### src/rtl/nibble_serial_accumulator_pkg.sv
// Shared types and constants for the nibble-serial accumulator.
// The state type is shared so the datapath and any observers agree on the encoding.
package nibble_serial_accumulator_pkg;

  localparam int unsigned NIBBLE_W = 4;

  typedef enum logic [1:0] {
    StIdle,
    StAddLo,
    StAddHi,
    StDone
  } state_e;

endpackage

### src/rtl/nibble_serial_accumulator_binary_adder.sv
// 4-bit ripple-carry adder; sum[NIBBLE_W] is the carry out.
module nibble_serial_accumulator_binary_adder
  import nibble_serial_accumulator_pkg::*;
(
  input  logic [NIBBLE_W-1:0] a,
  input  logic [NIBBLE_W-1:0] b,
  output logic [NIBBLE_W:0]   sum
);

  logic [NIBBLE_W:0] c;

  always_comb begin
    c   = '0;
    sum = '0;
    for (int i = 0; i < NIBBLE_W; i++) begin
      sum[i]  = a[i] ^ b[i] ^ c[i];
      c[i+1]  = (a[i] & b[i]) | (c[i] & (a[i] ^ b[i]));
    end
    sum[NIBBLE_W] = c[NIBBLE_W];
  end

endmodule

### src/rtl/nibble_serial_accumulator.sv
// Sums N_OPS 4-bit operands into a NIBBLES-wide accumulator, one nibble per clock,
// reusing a single 4-bit adder; result handed off over valid/ready with a sticky overflow flag.
module nibble_serial_accumulator
  import nibble_serial_accumulator_pkg::*;
#(
  parameter int unsigned NIBBLES = 2,
  parameter int unsigned N_OPS   = 4
) (
  input  logic                         clk,
  input  logic                         rst,
  input  logic                         clr,
  input  logic [NIBBLE_W-1:0]          in_data,
  input  logic                         in_valid,
  output logic                         in_ready,
  output logic [NIBBLE_W*NIBBLES-1:0]  out_sum,
  output logic                         out_ovf,
  output logic                         out_valid,
  input  logic                         out_ready
);

  localparam int unsigned ACC_W   = NIBBLE_W * NIBBLES;
  localparam logic [1:0]  TopIdx  = 2'(NIBBLES - 1);
  localparam logic [7:0]  LastCnt = 8'(N_OPS - 1);

  state_e                state_q, state_d;
  logic [ACC_W-1:0]      acc_q, acc_d;
  logic [7:0]            op_cnt_q, op_cnt_d;
  logic [1:0]            nib_idx_q, nib_idx_d;
  logic                  carry_q, carry_d;
  logic                  ovf_q, ovf_d;
  logic [NIBBLE_W-1:0]   opnd_q, opnd_d;

  logic [NIBBLE_W-1:0]   cur_nib;
  logic [NIBBLE_W-1:0]   add_a, add_b;
  logic [NIBBLE_W:0]     add_sum;

  // Accumulator nibble addressed by nib_idx.
  always_comb begin
    cur_nib = '0;
    for (int unsigned i = 0; i < NIBBLES; i++) begin
      if (nib_idx_q == 2'(i)) begin
        cur_nib = acc_q[NIBBLE_W*i +: NIBBLE_W];
      end
    end
  end

  always_comb begin
    add_a = '0;
    add_b = '0;
    case (state_q)
      StAddLo: begin
        add_a = acc_q[NIBBLE_W-1:0];
        add_b = opnd_q;
      end
      StAddHi: begin
        add_a = cur_nib;
        add_b = {{(NIBBLE_W-1){1'b0}}, carry_q};
      end
      default: ;
    endcase
  end

  nibble_serial_accumulator_binary_adder u_binary_adder (
    .a   (add_a),
    .b   (add_b),
    .sum (add_sum)
  );

  always_comb begin
    state_d   = state_q;
    acc_d     = acc_q;
    op_cnt_d  = op_cnt_q;
    nib_idx_d = nib_idx_q;
    carry_d   = carry_q;
    ovf_d     = ovf_q;
    opnd_d    = opnd_q;

    case (state_q)
      StIdle: begin
        if (in_valid && in_ready) begin
          opnd_d  = in_data;
          state_d = StAddLo;
        end
      end
      StAddLo: begin
        acc_d[NIBBLE_W-1:0] = add_sum[NIBBLE_W-1:0];
        carry_d             = add_sum[NIBBLE_W];
        nib_idx_d           = 2'd1;
        state_d             = StAddHi;
      end
      StAddHi: begin
        for (int unsigned i = 0; i < NIBBLES; i++) begin
          if (nib_idx_q == 2'(i)) begin
            acc_d[NIBBLE_W*i +: NIBBLE_W] = add_sum[NIBBLE_W-1:0];
          end
        end
        carry_d = add_sum[NIBBLE_W];
        // Every nibble is walked even when the carry dies early, keeping timing fixed.
        if (nib_idx_q == TopIdx) begin
          ovf_d     = ovf_q | add_sum[NIBBLE_W];
          op_cnt_d  = op_cnt_q + 8'd1;
          nib_idx_d = 2'd0;
          state_d   = (op_cnt_q == LastCnt) ? StDone : StIdle;
        end else begin
          nib_idx_d = nib_idx_q + 2'd1;
        end
      end
      StDone: begin
        if (out_valid && out_ready) begin
          acc_d    = '0;
          op_cnt_d = '0;
          ovf_d    = 1'b0;
          carry_d  = 1'b0;
          state_d  = StIdle;
        end
      end
      default: state_d = StIdle;
    endcase

    // Batch abort outranks any handshake in the same cycle.
    if (clr) begin
      state_d   = StIdle;
      acc_d     = '0;
      op_cnt_d  = '0;
      nib_idx_d = '0;
      carry_d   = 1'b0;
      ovf_d     = 1'b0;
      opnd_d    = '0;
    end
  end

  always_ff @(posedge clk) begin
    if (rst) begin
      state_q   <= StIdle;
      acc_q     <= '0;
      op_cnt_q  <= '0;
      nib_idx_q <= '0;
      carry_q   <= 1'b0;
      ovf_q     <= 1'b0;
      opnd_q    <= '0;
    end else begin
      state_q   <= state_d;
      acc_q     <= acc_d;
      op_cnt_q  <= op_cnt_d;
      nib_idx_q <= nib_idx_d;
      carry_q   <= carry_d;
      ovf_q     <= ovf_d;
      opnd_q    <= opnd_d;
    end
  end

  assign in_ready  = (state_q == StIdle);
  assign out_valid = (state_q == StDone);
  assign out_sum   = out_valid ? acc_q : '0;
  assign out_ovf   = out_valid & ovf_q;

endmodule
### config.mk
export PLATFORM = ihp-sg13g2
export DESIGN_NAME = nibble_serial_accumulator
export DESIGN_NICKNAME = d
export VERILOG_FILES = /design/src/rtl/nibble_serial_accumulator_pkg.sv /design/src/rtl/nibble_serial_accumulator_binary_adder.sv /design/src/rtl/nibble_serial_accumulator.sv
export SDC_FILE = /design/constraint.sdc
export NUM_CORES = 1
export LEC_CHECK = 0
export BUFFER_PORTS_ARGS = -buffer_cell sg13g2_buf_2
export CORE_MARGIN = 20
export CORE_UTILIZATION = 60
export CTS_BUF_LIST = sg13g2_buf_4 sg13g2_buf_8 sg13g2_buf_16
export CTS_CLUSTER_SIZE = 7
export DETAILED_ROUTE_END_ITERATION = 16
export PLACE_DENSITY = 0.84
export SLEW_MARGIN = 20
export SYNTH_ARGS = -nofsm -noshare
export SYNTH_HDL_FRONTEND = slang
export SYNTH_SLANG_ARGS = --single-unit
### constraint.sdc
create_clock -name clk -period 3.5 [get_ports clk]
set_input_delay 0.875 -clock clk [delete_from_list [all_inputs] [get_ports clk]]
set_output_delay 0.875 -clock clk [all_outputs]
set_load 0.02 [all_outputs]
### After elaboration in Yosys (flattened, before gate mapping)

Index checks and enable logic that the tools add are counted.

| word-level totals | value |
|---|---|
| register bits | 26 |
| logic and storage cells | 76 |

| operators by class | value |
|---|---|
| bitwise operators | 19 |
| add/subtract/negate cells | 2 |
| multiplexer cells | 23 |
| reduce and logical (&&, ||, !) cells | 15 |
| equality and inequality tests | 9 |

Operators with widths:

| operator | number |
|---|---|
| two-way mux 8 bit | 3 |
| one-hot mux 4 bit (2 select lines) | 3 |
| two-way mux 4 bit | 4 |
| one-hot mux 8 bit (2 select lines) | 1 |
| one-hot mux 4 bit (3 select lines) | 1 |
| two-way mux 2 bit | 5 |
| AND reduction 3 bit | 3 |
| adder 8 x 1 -> 8 bit (second input constant) | 1 |
| AND 1 bit | 8 |
| equality test 8 x 2 -> 1 bit (second input constant) | 1 |
| one-hot mux 2 bit (4 select lines) | 1 |
| bitwise XOR 1 bit | 7 |
| nonzero test 2 bit | 3 |
| equality test 2 x 1 -> 1 bit (second input constant) | 2 |
| equality test 2 bit (second input constant) | 2 |
| logical NOT 2 bit | 2 |
| inequality test 2 x 1 -> 1 bit (second input constant) | 2 |
| inequality test 2 bit (second input constant) | 2 |
| bitwise OR 1 bit | 4 |
| one-hot mux 1 bit (2 select lines) | 2 |
| one-hot mux 2 bit (2 select lines) | 1 |
| AND reduction 2 bit | 2 |
| OR reduction 2 bit | 2 |
| nonzero test 3 bit | 1 |
| 3 further kinds | 5 |

### Depth between registers and ports, before layout

Gate-level depths: netlist (run 1).

| depth | value |
|---|---|
| word-level depth | 14 |
| depth in mapped cells | 8 |
| gate-level depth less buffers | 6 |

### Hierarchy

A second synthesis (run 1) with hierarchy kept.

| second synthesis, totals | value |
|---|---|
| cells, all modules | 194 |
| area, all modules | 2946.5 um^2 |

Modules (own cells, without submodules):

| module | seq. area each (um^2) | area an instance (um^2) | times used | cells each |
|---|---|---|---|---|
| nibble_serial_accumulator | 1273.7 | 2725.1 | 1 | 175 |
| nibble_serial_accumulator_binary_adder | 0.0 | 221.4 | 1 | 19 |

### Worst setup path before layout (run 1)

OpenSTA, ideal clock, no wires.

| timing path | value |
|---|---|
| path type | reg2out |
| start | register state_q[0] |
| end | output port out_ovf |
| cell stages (with the launch flop) | 5 |
| path buffers | 2 |
| setup slack | 1.800 ns |
| arrival time | 0.825 ns |
| required time | 2.625 ns |
| path through | dfrbpq_1 > buf_2 > and2_1 > buf_1 > and2_1 |

| on the way | value |
|---|---|
| word-level cells in the longest chain between the ends | 2 |

Ends and longest elaborated chain:

| what | RTL line | source |
|---|---|---|
| start: declaration | nibble_serial_accumulator.sv:25 | `state_e state_q, state_d;` |
| start signal: assignment | nibble_serial_accumulator.sv:134 | `state_q <= StIdle;` |
| start signal: assignment | nibble_serial_accumulator.sv:142 | `state_q <= state_d;` |
| equality test 2 bit | nibble_serial_accumulator.sv:153 | `assign out_valid = (state_q == StDone);` |
| named net out_valid | nibble_serial_accumulator.sv:17 | `output logic out_valid,` |
| AND 1 bit | nibble_serial_accumulator.sv:155 | `assign out_ovf = out_valid & ovf_q;` |
| end: declaration | nibble_serial_accumulator.sv:16 | `output logic out_ovf,` |

The timed path passes the listed nets, and every way through them passes these cells.

### Final worst setup path (run 1)

| timing path | value |
|---|---|
| start | register state_q[0] |
| end | output port out_sum[5] |

| on the way | value |
|---|---|
| word-level cells in the longest chain between the ends | 2 |

Ends and longest elaborated chain:

| what | RTL line | source |
|---|---|---|
| equality test 2 bit | nibble_serial_accumulator.sv:153 |  |
| two-way mux 8 bit | nibble_serial_accumulator.sv:154 | `assign out_sum = out_valid ? acc_q : '0;` |
| end: declaration | nibble_serial_accumulator.sv:15 | `output logic [NIBBLE_W*NIBBLES-1:0] out_sum,` |

No other way between the ends.

==> results.sh, run 1 <==
export IMPL_initial_core_util_pct=63.8
export IMPL_cp_common_cell="and2_1"
export IMPL_layout_cells_non_filler=232
export IMPL_track_usage_pct=5.67
export IMPL_critPathLaunchType="flop"
export IMPL_finalClockSkew_ps=4.23
export IMPL_grt_overflow_total=0
export IMPL_io_pins=20
export IMPL_finalSetupTns_ps=0
export IMPL_taps=0
export IMPL_maxSlewHeadroom_pct=87.6
export IMPL_worst_path_max_fanout=8
export IMPL_cpPeakStageDelay_ps=270
export IMPL_max_freq_ghz=0.509
export IMPL_drive_above_1_share_pct=11.2
export IMPL_die_x_um=108
export IMPL_cp_arrival_ps=1090
export IMPL_final_util_pct=72.9
export IMPL_cts_post_setup_buffers_inserted=0
export IMPL_numCtsBuffers=5
export IMPL_internal_power_uw=468
export IMPL_setup_viol_count_final=0
export IMPL_drc_errors=0
export IMPL_num_vias=1320
export IMPL_cts_resized=0
export IMPL_hold_viol_final=0
export IMPL_n_antenna_cell=0
export IMPL_grt_pass1_vias=1263
export IMPL_drt_iter0_drc=82
export IMPL_dp_hpwl_mm=3.78
export IMPL_finalCritPeriodShare_pct=56.1
export IMPL_critPathCaptureType="primary output"
export IMPL_p_seq_share_pct=74.3
export IMPL_avgSynthCellArea_um2=15.2
export IMPL_antenna_found_initial=0
export IMPL_drv_fanout=0
export IMPL_slowest_stage="dfrbpq_1"
export IMPL_ctsHoldBuffers=0
export IMPL_critPathKind="flop to primary output"
export IMPL_syn_inst=183
export IMPL_cts_root_buf="buf_4"
export IMPL_die_h_um=108
export IMPL_seq_area_mm2=0.00127
export IMPL_wire_per_inst_um=20.2
export IMPL_wl_mm=4.68
export IMPL_synth_cell_types=28
export IMPL_cts_sinks=26
export IMPL_p_leak_uw=0.0840
export IMPL_period_minus_slack_ps=1970
export IMPL_synth_seq_cells=26
export IMPL_fp_row_count=17
export IMPL_share_comb_of_total_power_pct=4.6
export IMPL_area_growth_pct=14.2
export IMPL_grt_max_degree=9
export IMPL_tightest_slew_ps=312
export IMPL_syn_area_mm2=0.00278
export IMPL_viasPerCell=5.69
export IMPL_yosys_most_used_dff="dfrbpq_1"
export IMPL_vdd_ir_drop_max_v=0.00180
export IMPL_placedCellCount=225
export IMPL_switching_share_pct=14.7
export IMPL_hp_class="flop to flop"
export IMPL_multiInputGateArea_mm2=0.00138
export IMPL_cts_tree="done"
export IMPL_yosys_warnings=1
export IMPL_grt_setup_unrepaired="no"
export IMPL_layout_common_cells="26 x dfrbpq_1, 26 x tiehi, 22 x nor2_1"
export IMPL_ant_nets=0
export IMPL_drt_pass1_iter_count=4
export IMPL_ys_seq_area_share_pct=45.9
export IMPL_switching_power_uw=80.6
export IMPL_max_cap_viol_count=0
export IMPL_cts_clk_slew_worst_paths_ps=50
export IMPL_n_fill_cell=225
export IMPL_final_max_slew_viol_count=0
export IMPL_pwr_density_cell_mw_per_mm2=173
export IMPL_clk_latency_ps=190
export IMPL_status="complete, no violations"
export IMPL_routabilityCongestion=0.515
export IMPL_worstPathRequired_ps=2620
export IMPL_die_area_mm2=0.0117
export IMPL_core_mm2=0.00435
export IMPL_power_frac_clock_pct=21.1
export IMPL_htree_num_levels=2
export IMPL_grt_pass1_wl_mm=7.67
export IMPL_io_buffers=19
export IMPL_path_cells="and2_1 > buf_1 > and2_1 > buf_2"
export IMPL_max_clock_path_buffers=2
export IMPL_nNetsFinal=241
-- layout make-up --
cell class                 instances  share of cell area, %
inverter                           6                   1.03
clock inverter                     2                  0.343
multi-input combinational        143                   43.6
timing repair buffer              24                   6.58
sequential                        26                   40.2
tie                               26                   5.95
clock buffer                       5                   2.29
-- metrics by stage --
step / instance area (um^2) / worst slack (ps) / total power, uW / hold WS [ps]
finish: 3170 / 1530 / 549 / 295
global route: 3170 / 1440 / 565 / 325
CTS: 3170 / 1530 / 553 / 300
detailed placement: 3090 / 1730 / 438 / 285
global placement: 3090 / 1780 / 437 / 285
floorplan: 2960 / 1800 / 431 / 269
-- per-layer routing --
layer   routed length [um]  vias up  track usage (%)
Metal5                   2        -                0
Metal4                 209        2            0.163
Metal3                1910       38             8.10
Metal2                2560      559             15.4
Metal1                   -      721                -
-- cells by family after synthesis --
| group | after synthesis | share of synthesized area, % |
|---|---|---|
| AOI/OAI and AO/OA | 33 | 12.0 |
| xor gates and xnor gates | 11 | 5.75 |
| buffers and inverters | 13 | 3.99 |
| DFF | 26 | 45.9 |
| muxes | 4 | 2.61 |
| other | 1 | 0.261 |
| and+or+nand+nor | 95 | 29.5 |
-- flip-flops by register name (all words and copies together), names as in the netlist --
register and count:
acc_q 8, op_cnt_q 8, opnd_q 4, nib_idx_q 2
state_q 2, carry_q 1, ovf_q 1
-- worst max-delay path: cells and delay by family, from the launching register on --
family,cells,cell delay (ps)
flops,1,270
buf+inv,2,280
simple gates,2,340
-- synth_stat cells (all sizes together) (5+ instances only) --
cell    instances  share of area [%]
a21oi          13                4.2
and2           21                6.9
buf             7                2.8
dfrbpq         26                 46
inv             6                1.2
nand2          17                4.4
nand3          12                3.9
nor2           22                5.8
nor3            9                2.9
o21ai          12                3.9
xnor2           5                2.6
xor2            6                3.1
-- worst paths after layout --
| path | from | end | slack [ps] | cells past startpoint |
|---|---|---|---|---|
| min | ovf_q | ovf_q | 300 | 2 |
| max reg2reg | state_q[0] | acc_q[7] | 1940 | 7 |
| min reg2reg | ovf_q | ovf_q | 300 | 2 |
| max | state_q[0] | out_sum[5] | 1530 | 4 |
-- power by group through the flow --
stage	Combinational [uW]	Clock (uW)	Sequential [uW]
6_report	25.3	116	408
2_1_floorplan	18.7	0	412
3_3_place_gp	23.9	0	413
4_1_cts	24.5	120	408
3_5_place_dp	24.5	0	413
5_1_grt	28.1	130	408
Power figures use the tool's default switching activity.
==> inputs of run 2 (changes only) <==
Settings changed: ABC_AREA from default to 1, CORE_UTILIZATION 60 to 52, PLACE_DENSITY 0.84 to 0.77.
Clock period 3.5 ns to 1.7 ns, I/O delays scaled along.
==> run 2 against run 1 <==
Via count down 2.3%. Die area up 5.5%. Flip-flop and latch count unchanged. Global-route usage down 0.083 points. Clock skew down 2.2 ps. Core utilization down 9.2 points. Synthesized area down 5.7%. Register-to-register slack worse by 1600 ps. Critical path depth unchanged. Critical path type unchanged. Critical endpoint is now out_sum[0].
==> results.sh, run 2 <==
export IMPL_worst_path_max_fanout=8
export IMPL_cts_sinks=26
export IMPL_layout_common_cells="27 x nand2_1, 26 x dfrbpq_1, 26 x tiehi"
export IMPL_cts_clk_slew_worst_paths_ps=50
export IMPL_io_pins=20
export IMPL_finalClockSkew_ps=2.00
export IMPL_wire_per_inst_um=19.4
export IMPL_seq_area_mm2=0.00127
export IMPL_grt_pass1_wl_mm=7.67
export IMPL_p_leak_uw=0.116
export IMPL_wl_mm=4.55
export IMPL_drt_pass1_iter_count=4
export IMPL_setup_viol_count_final=0
export IMPL_yosysTopAreaCellShare_pct=48.7
export IMPL_hp_class="flop to flop"
export IMPL_critPathLaunchType="flop"
export IMPL_clk_latency_ps=200
export IMPL_synth_area_leaders="dfrbpq_1 49%, nand2_1 7.5%, o21ai_1 6.9%"
export IMPL_wl_metal3_mm=2.00
export IMPL_drc_errors=0
export IMPL_ant_nets=0
export IMPL_viasPerCell=5.51
export IMPL_track_usage_pct=5.59
export IMPL_pwr_density_cell_mw_per_mm2=380
export IMPL_cts_tree="done"
export IMPL_routabilityCongestion=0.525
export IMPL_ys_seq_area_share_pct=48.7
export IMPL_power_uw=1160
export IMPL_taps=0
export IMPL_vdd_ir_drop_max_v=0.00322
export IMPL_die_x_um=111
export IMPL_yosys_warnings=1
export IMPL_hold_viol_final=0
export IMPL_synth_seq_cells=26
export IMPL_tightest_slew_ps=380
export IMPL_io_buffers=19
export IMPL_whs_ps=294
export IMPL_nNetsFinal=243
export IMPL_cts_root_buf="buf_4"
export IMPL_die_h_um=111
export IMPL_maxSlewHeadroom_pct=84.8
export IMPL_area_growth_pct=16.8
export IMPL_n_antenna_cell=0
export IMPL_grt_max_degree=9
export IMPL_final_common_cell="nand2_1"
export IMPL_initial_core_util_pct=54.5
export IMPL_core_mm2=0.00480
export IMPL_wl_metal4_um=178
export IMPL_synth_commonest_cells="27 x nand2_1, 26 x dfrbpq_1, 20 x o21ai_1"
export IMPL_finalSetupTns_ps=0
export IMPL_finalCritPeriodShare_pct=83.8
export IMPL_status="complete, no violations"
export IMPL_htree_num_levels=2
export IMPL_num_vias=1290
export IMPL_grt_pass1_vias=1315
export IMPL_avgSynthCellArea_um2=14.3
export IMPL_worstPathRequired_ps=1270
export IMPL_critPathKind="flop to primary output"
export IMPL_period_minus_slack_ps=1420
export IMPL_drt_iter0_drc=96
export IMPL_drive_above_1_share_pct=18.4
export IMPL_critPathCaptureType="primary output"
export IMPL_yosys_most_used_dff="dfrbpq_1"
export IMPL_cts_resized=0
export IMPL_die_area_mm2=0.0123
export IMPL_antenna_found_initial=0
export IMPL_max_freq_ghz=0.702
export IMPL_cts_post_setup_buffers_inserted=0
export IMPL_fp_row_count=18
export IMPL_synth_cell_types=23
export IMPL_numCtsBuffers=5
export IMPL_drv_fanout=0
export IMPL_grt_setup_unrepaired="no"
export IMPL_max_clock_path_buffers=2
export IMPL_syn_inst=183
export IMPL_reg_top3="acc_q x8, op_cnt_q x8, opnd_q x4"
export IMPL_max_cap_viol_count=0
export IMPL_grt_overflow_total=0
export IMPL_dp_hpwl_mm=3.61
export IMPL_synth_most_common_cell="nand2_1"
export IMPL_final_util_pct=63.7
export IMPL_n_fill_cell=279
export IMPL_syn_area_mm2=0.00262
export IMPL_multiInputGateArea_mm2=0.00118
export IMPL_yosysTopAreaCell="dfrbpq_1"
export IMPL_ctsHoldBuffers=0
export IMPL_metal2Wirelength_mm=2.37
export IMPL_final_max_slew_viol_count=0
export IMPL_cp_arrival_ps=1000
-- run 2: cell types whose count changed after synthesis, sizes merged, moves of 4 or more --
cell / change
and2: -21
nand2: +18
inv: +16
nand3: -9
o21ai: +8
a21oi: +6
nor2b: +5
xor2: -5
mux2: -4
-- run 2: critical path, stage by stage (launching register included) --
cell and delay [ps]:
dfrbpq_1 240, nand2_1 160, buf_1 190, nor2b_1 90, buf_2 120
-- run 2: power breakdown --
group | switching, uW | internal, uW | total (uW)
Sequential | 7.78 | 842 | 850
Combinational | 47.5 | 21.6 | 69.1
Clock | 132 | 112 | 244
-- run 2: cell families (layout without fill, tap and decap cells) --
kind of cell / Yosys count / in the layout / synth area share (%)
and+or+nand+nor: 82 / 82 / 26.8
AOI/OAI and AO/OA: 42 / 42 / 14.9
DFF: 26 / 26 / 48.7
buffers and inverters: 26 / 52 / 6.03
xor gates and xnor gates: 6 / 6 / 3.33
other: 1 / 26 / 0.277
-- run 2: final timing paths --
path / from / slack [ps] / depth (start not counted) / end
hold / removal: op_cnt_q[1] / 290 / 2 / op_cnt_q[1]
hold reg to reg: op_cnt_q[1] / 290 / 2 / op_cnt_q[1]
setup / recovery: state_q[0] / 280 / 4 / out_sum[0]
setup reg to reg: state_q[0] / 300 / 13 / op_cnt_q[7]
-- run 2: through the flow --
step | cells | setup slack (ps) | area (um^2)
global route | 234 | 150 | 3060
CTS | 234 | 279 | 3060
floorplan | 208 | 413 | 2800
detailed placement | 227 | 194 | 2970
finish | 234 | 275 | 3060
global placement | 227 | 255 | 2970
-- run 2: per-layer routing --
layer	vias to the layer above	part of all wire, %	track usage [%]
Metal1	688	-	-
Metal2	571	52	14.3
Metal3	31	44	8.65
Metal4	0	3.9	0.158
Metal5	-	0	0
-- run 2: layout make-up --
type / count / area share, %
Sequential cell: 26 / 41.7
Inverter: 22 / 4.21
Clock inverter: 2 / 0.356
Timing Repair Buffer: 23 / 6.65
Tie cell: 26 / 6.17
Clock buffer: 5 / 2.37
Multi-Input combinational cell: 130 / 38.6
